==> config.mk <==
export PLATFORM = asap7
export DESIGN_NAME = byte_lane_serializer
export DESIGN_NICKNAME = d
export VERILOG_FILES = /design/src/rtl/byte_lane_serializer.sv
export SDC_FILE = /design/constraint.sdc
export NUM_CORES = 1
export LEC_CHECK = 0
export BUFFER_PORTS_ARGS = -buffer_cell BUFx2_ASAP7_75t_R
export CORE_ASPECT_RATIO = 0.9
export CORE_UTILIZATION = 25
export CORNER = WC
export CTS_CLUSTER_DIAMETER = 30
export DETAILED_ROUTE_END_ITERATION = 16
export GPL_TIMING_DRIVEN = 0
export SYNTH_ARGS = -nofsm -noshare
export SYNTH_HDL_FRONTEND = slang
export SYNTH_SLANG_ARGS = --single-unit
export TNS_END_PERCENT = 5
==> constraint.sdc <==
# times in ps, capacitances in fF
create_clock -name clk -period 1050 [get_ports clk]
set_input_delay 315 -clock clk [delete_from_list [all_inputs] [get_ports clk]]
set_output_delay 315 -clock clk [all_outputs]
set_load 0.5 [all_outputs]
==> src/rtl/byte_lane_serializer.sv <==
// byte_lane_serializer
//   Takes a byte-masked word and emits only its enabled bytes, one per cycle,
//   lowest lane first. Both sides use a val/rdy handshake.
//
// Ports
//   clk       clock, all state updates on the rising edge
//   reset     asynchronous, active-high reset
//   in_val    input word valid
//   in_rdy    block accepts a word this cycle (combinational on out_rdy)
//   in_en     per-lane enable, bit i qualifies in_d[8*i+7:8*i]
//   in_d      input word
//   out_val   out_byte is valid
//   out_rdy   consumer takes out_byte this cycle
//   out_byte  current byte
//   out_lane  lane index of out_byte
//   out_last  out_byte is the last enabled byte of its word
module byte_lane_serializer #(
    parameter int unsigned NBYTES = 2,
    localparam int unsigned LW = (NBYTES > 1) ? $clog2(NBYTES) : 1
) (
    input  logic                  clk,
    input  logic                  reset,
    input  logic                  in_val,
    output logic                  in_rdy,
    input  logic [NBYTES-1:0]     in_en,
    input  logic [8*NBYTES-1:0]   in_d,
    output logic                  out_val,
    input  logic                  out_rdy,
    output logic [7:0]            out_byte,
    output logic [LW-1:0]         out_lane,
    output logic                  out_last
);

    typedef enum logic [0:0] {StIdle, StSend} state_e;

    state_e              state_q, state_d;
    logic [8*NBYTES-1:0] word_q, word_d;
    logic [NBYTES-1:0]   mask_q, mask_d;
    logic                out_val_q, out_last_q;
    logic [7:0]          out_byte_q, out_byte_d;
    logic [LW-1:0]       out_lane_q, out_lane_d;
    logic                accept;

    function automatic logic [LW-1:0] lowest_lane(input logic [NBYTES-1:0] m);
        lowest_lane = '0;
        for (int i = NBYTES - 1; i >= 0; i--) begin
            if (m[i]) lowest_lane = LW'(i);
        end
    endfunction

    function automatic logic single_bit(input logic [NBYTES-1:0] m);
        single_bit = (m != '0) && ((m & (m - NBYTES'(1))) == '0);
    endfunction

    // A new word may enter in the same cycle the previous word's last byte
    // leaves, which keeps back-to-back words bubble-free.
    assign in_rdy = !reset &&
                    ((state_q == StIdle) || (out_val_q && out_rdy && out_last_q));
    assign accept = in_val && in_rdy;

    always_comb begin
        word_d     = word_q;
        mask_d     = mask_q;
        out_byte_d = '0;
        if (state_q == StSend && out_rdy) begin
            mask_d = mask_q & ~(NBYTES'(1) << out_lane_q);
        end
        if (accept) begin
            word_d = in_d;
            mask_d = in_en;
        end
        out_lane_d = lowest_lane(mask_d);
        if (mask_d != '0) begin
            for (int i = 0; i < NBYTES; i++) begin
                if (LW'(i) == out_lane_d) out_byte_d = word_d[8*i +: 8];
            end
        end
        // An all-zero mask (drained or accepted empty) means nothing to send.
        state_d = (mask_d != '0) ? StSend : StIdle;
    end

    always_ff @(posedge clk or posedge reset) begin
        if (reset) begin
            state_q    <= StIdle;
            word_q     <= '0;
            mask_q     <= '0;
            out_val_q  <= 1'b0;
            out_byte_q <= '0;
            out_lane_q <= '0;
            out_last_q <= 1'b0;
        end else begin
            state_q    <= state_d;
            word_q     <= word_d;
            mask_q     <= mask_d;
            out_val_q  <= (state_d == StSend);
            out_byte_q <= out_byte_d;
            out_lane_q <= out_lane_d;
            out_last_q <= single_bit(mask_d);
        end
    end

    assign out_val  = out_val_q;
    assign out_byte = out_byte_q;
    assign out_lane = out_lane_q;
    assign out_last = out_last_q;

endmodule

==> out/qor.yml <==
yosysSeqAreaShare_pct: 57.16
diodes: 0
worstPathArrival_ps: 500
detail_route.iter0.violations: 36
async_reset_ff_share_pct: 100.0
clockBufferDepth: 2
reg2reg_depth: 7
cts_tree: "built"
holdWs_ps: 102.1
placedCellCount: 246
critPathTopFamily: "buffers and inverters"
cts.sinks: 29
use_m4_pct: 2.260
die_area_um2: 116.1
antenna_left: 0
vias: 1335
stdcell_area_um2: 25.53
status: "completed"
drt-vias-per-instance: 5.256
drc: 0
die_y_um: 10.32
p_clk_share_pct: 18.2
portBuffers: 33
grt_usage_pct: 4.168
critPathBufInv: 3
busiest_layer: "M2"
crit_path_frequent_cell: "BUFx2"
fmax_mhz: 1227
required_ps: 735
cap_violations: 0
clk_pin_slew_ps: 39
htree_levels: 2
r2r_slack_ps: 670
worst_slew_pin_slew_ps: 148.0
seq_power_share_pct: 40.0
synth_cell_types: 23
globalRoutem2Util_pct: 9.422
areaGrowthSynthToFinish_pct: 32.75
hpwl_um: 276.2
clk_latency_ps: 74
min_path_type: "reg2reg"
critPathSlowestCell: "AO21x2"
nets: 215
max_stage_delay_ps: 47
tns_ps: 0
post_cts_resize_count: 0
syn_area_per_cell_um2: 0.1538
power.internal_uw: 78.50
initial_utilization_pct: 25.86
cts.hold.buffers_added: 0
setup_viol: 0
final_cell_mix: "BUFx2 (39), INVx1 (29), DFFASRHQNx1 (29), TIEHIx1 (29), AND3x1 (17)"
synthCells: 125
crit_chain: "BUFx2, AO21x2, BUFx3, AND2x2, BUFx2"
numCtsBuffers: 5
p_sw_share_pct: 30.07
postCtsSetupBuffers: 0
grt_pass1_vias: 1226
critical_path_class: "in2out"
die_x_um: 11.25
ios: 34
cp_max_fo: 10
comb_power_share_pct: 41.8
root_buffer: "BUFx2"
grt_max_degree: 33
grt_util_m3_pct: 7.088
finalWeightedCongestion: 0.4884
fin_ws_ps: 234.8
timing.rr.end: "out_byte[5]"
core_area_um2: 74.36
drive_gt1_share_pct: 35.57
slew_headroom_pct: 53.75
slew_violations: 0
ys_warn_count: 1
placed_area_um2: 24.61
timing.rr.start: "out_last"
endpoint: "in_rdy"
p_switching_uw: 33.86
first_pass_iters: 2
fin_crit_sh_pct: 77.64
grt_pass1_wl_um: 597
core.rowCount: 30
netlist_area_um2: 19.23
fill_cells: 387
wl_per_cell_um: 1.488
synth_ff_type: "DFFASRHQNx1"
start_kind: "input port"
final_common_cell: "BUFx2"
p_total_uw: 112.6
final_cells: 254
rsz0062_at_grt: "false"
crit_start: "out_rdy"
overflow: 0
power.density_nw_per_um2: 4410
ys_ff_latch: 29
worst-path-stages: 5
place_ws_ps: 233.2
clock_skew_ps: 7.938
hold_violations: 0
peakVddDrop_uv: 994.2
fin_util_pct: 34.33
period_minus_slack_ps: 815.2
crit_path_end_kind: "output pin"
leakage_nw: 228.9
drt_wl_total_um: 378
-- synthesized netlist by cell type, types with 2 or more instances --
cell         count  area (um^2)
AO22x2           8        1.166
AO21x1          16        1.400
BUFx6f           3       0.4374
INVx1           29        1.268
DFFASRHQNx1     29        10.99
OA21x2           4       0.4082
INVx3            2       0.1458
AND3x1          17        1.487
AO21x2           3       0.3062
-- worst min-delay path: cells and delay by family (launching register included) --
| family | cells | cell delay [ps] |
|---|---|---|
| AO/OA/AOI/OAI | 1 | 34 |
| buffers and inverters | 1 | 13 |
| flip-flops | 1 | 82 |
-- layer usage --
layer	share of wire, %	wire length (um)
M6	0	0
M7	0	0
M5	5.0	19
M4	10	38
M3	44	167
M2	40	153
-- worst min-delay path by stage --
stage	slack [ps]	start	end	cells after the start
after floorplan	99	word_q[0]	word_q[0]	2
after global placement	102	word_q[6]	word_q[6]	2
after detailed placement	103	word_q[1]	word_q[1]	2
after CTS	102	word_q[1]	word_q[1]	2
after global routing	105	word_q[5]	word_q[5]	2
final	102	word_q[12]	word_q[12]	2
-- flip-flops by register name, indices dropped and copies added (netlist names) --
register  flops
word_q       16
out_lane      1
out_val       1
out_last      1
out_byte      8
mask_q        2
-- power groups by stage --
stage	sequential (mW)	combinational [mW]	clock, mW
CTS	0.0451	0.0476	0.0207
floorplan	0.0453	0.0379	0
global route	0.0455	0.0497	0.0217
global placement	0.0457	0.0471	0
finish	0.0451	0.0471	0.0205
detailed placement	0.0459	0.0475	0
-- cells by family after synthesis --
| kind of cell | Yosys count | synth area share (%) |
|---|---|---|
| XOR/XNOR | 1 | 0.9098 |
| AND/OR/NAND/NOR | 24 | 11.60 |
| other | 1 | 0.2274 |
| AO/OA/AOI/OAI | 32 | 17.66 |
| flip-flops | 29 | 57.16 |
| buffers and inverters | 38 | 12.43 |
-- area by class of cell --
class	instances	area [um^2]	area share (%)
flip-flops and latches	29	10.99	43.06
repair buffers	33	2.406	9.423
multi-input cells	57	5.803	22.73
well taps	60	1.750	6.853
tie cells	29	1.268	4.969
inverters	31	1.414	5.540
plain buffers	7	0.9769	3.826
clock buffers	8	0.9185	3.598
Power figures use the tool's default switching activity.
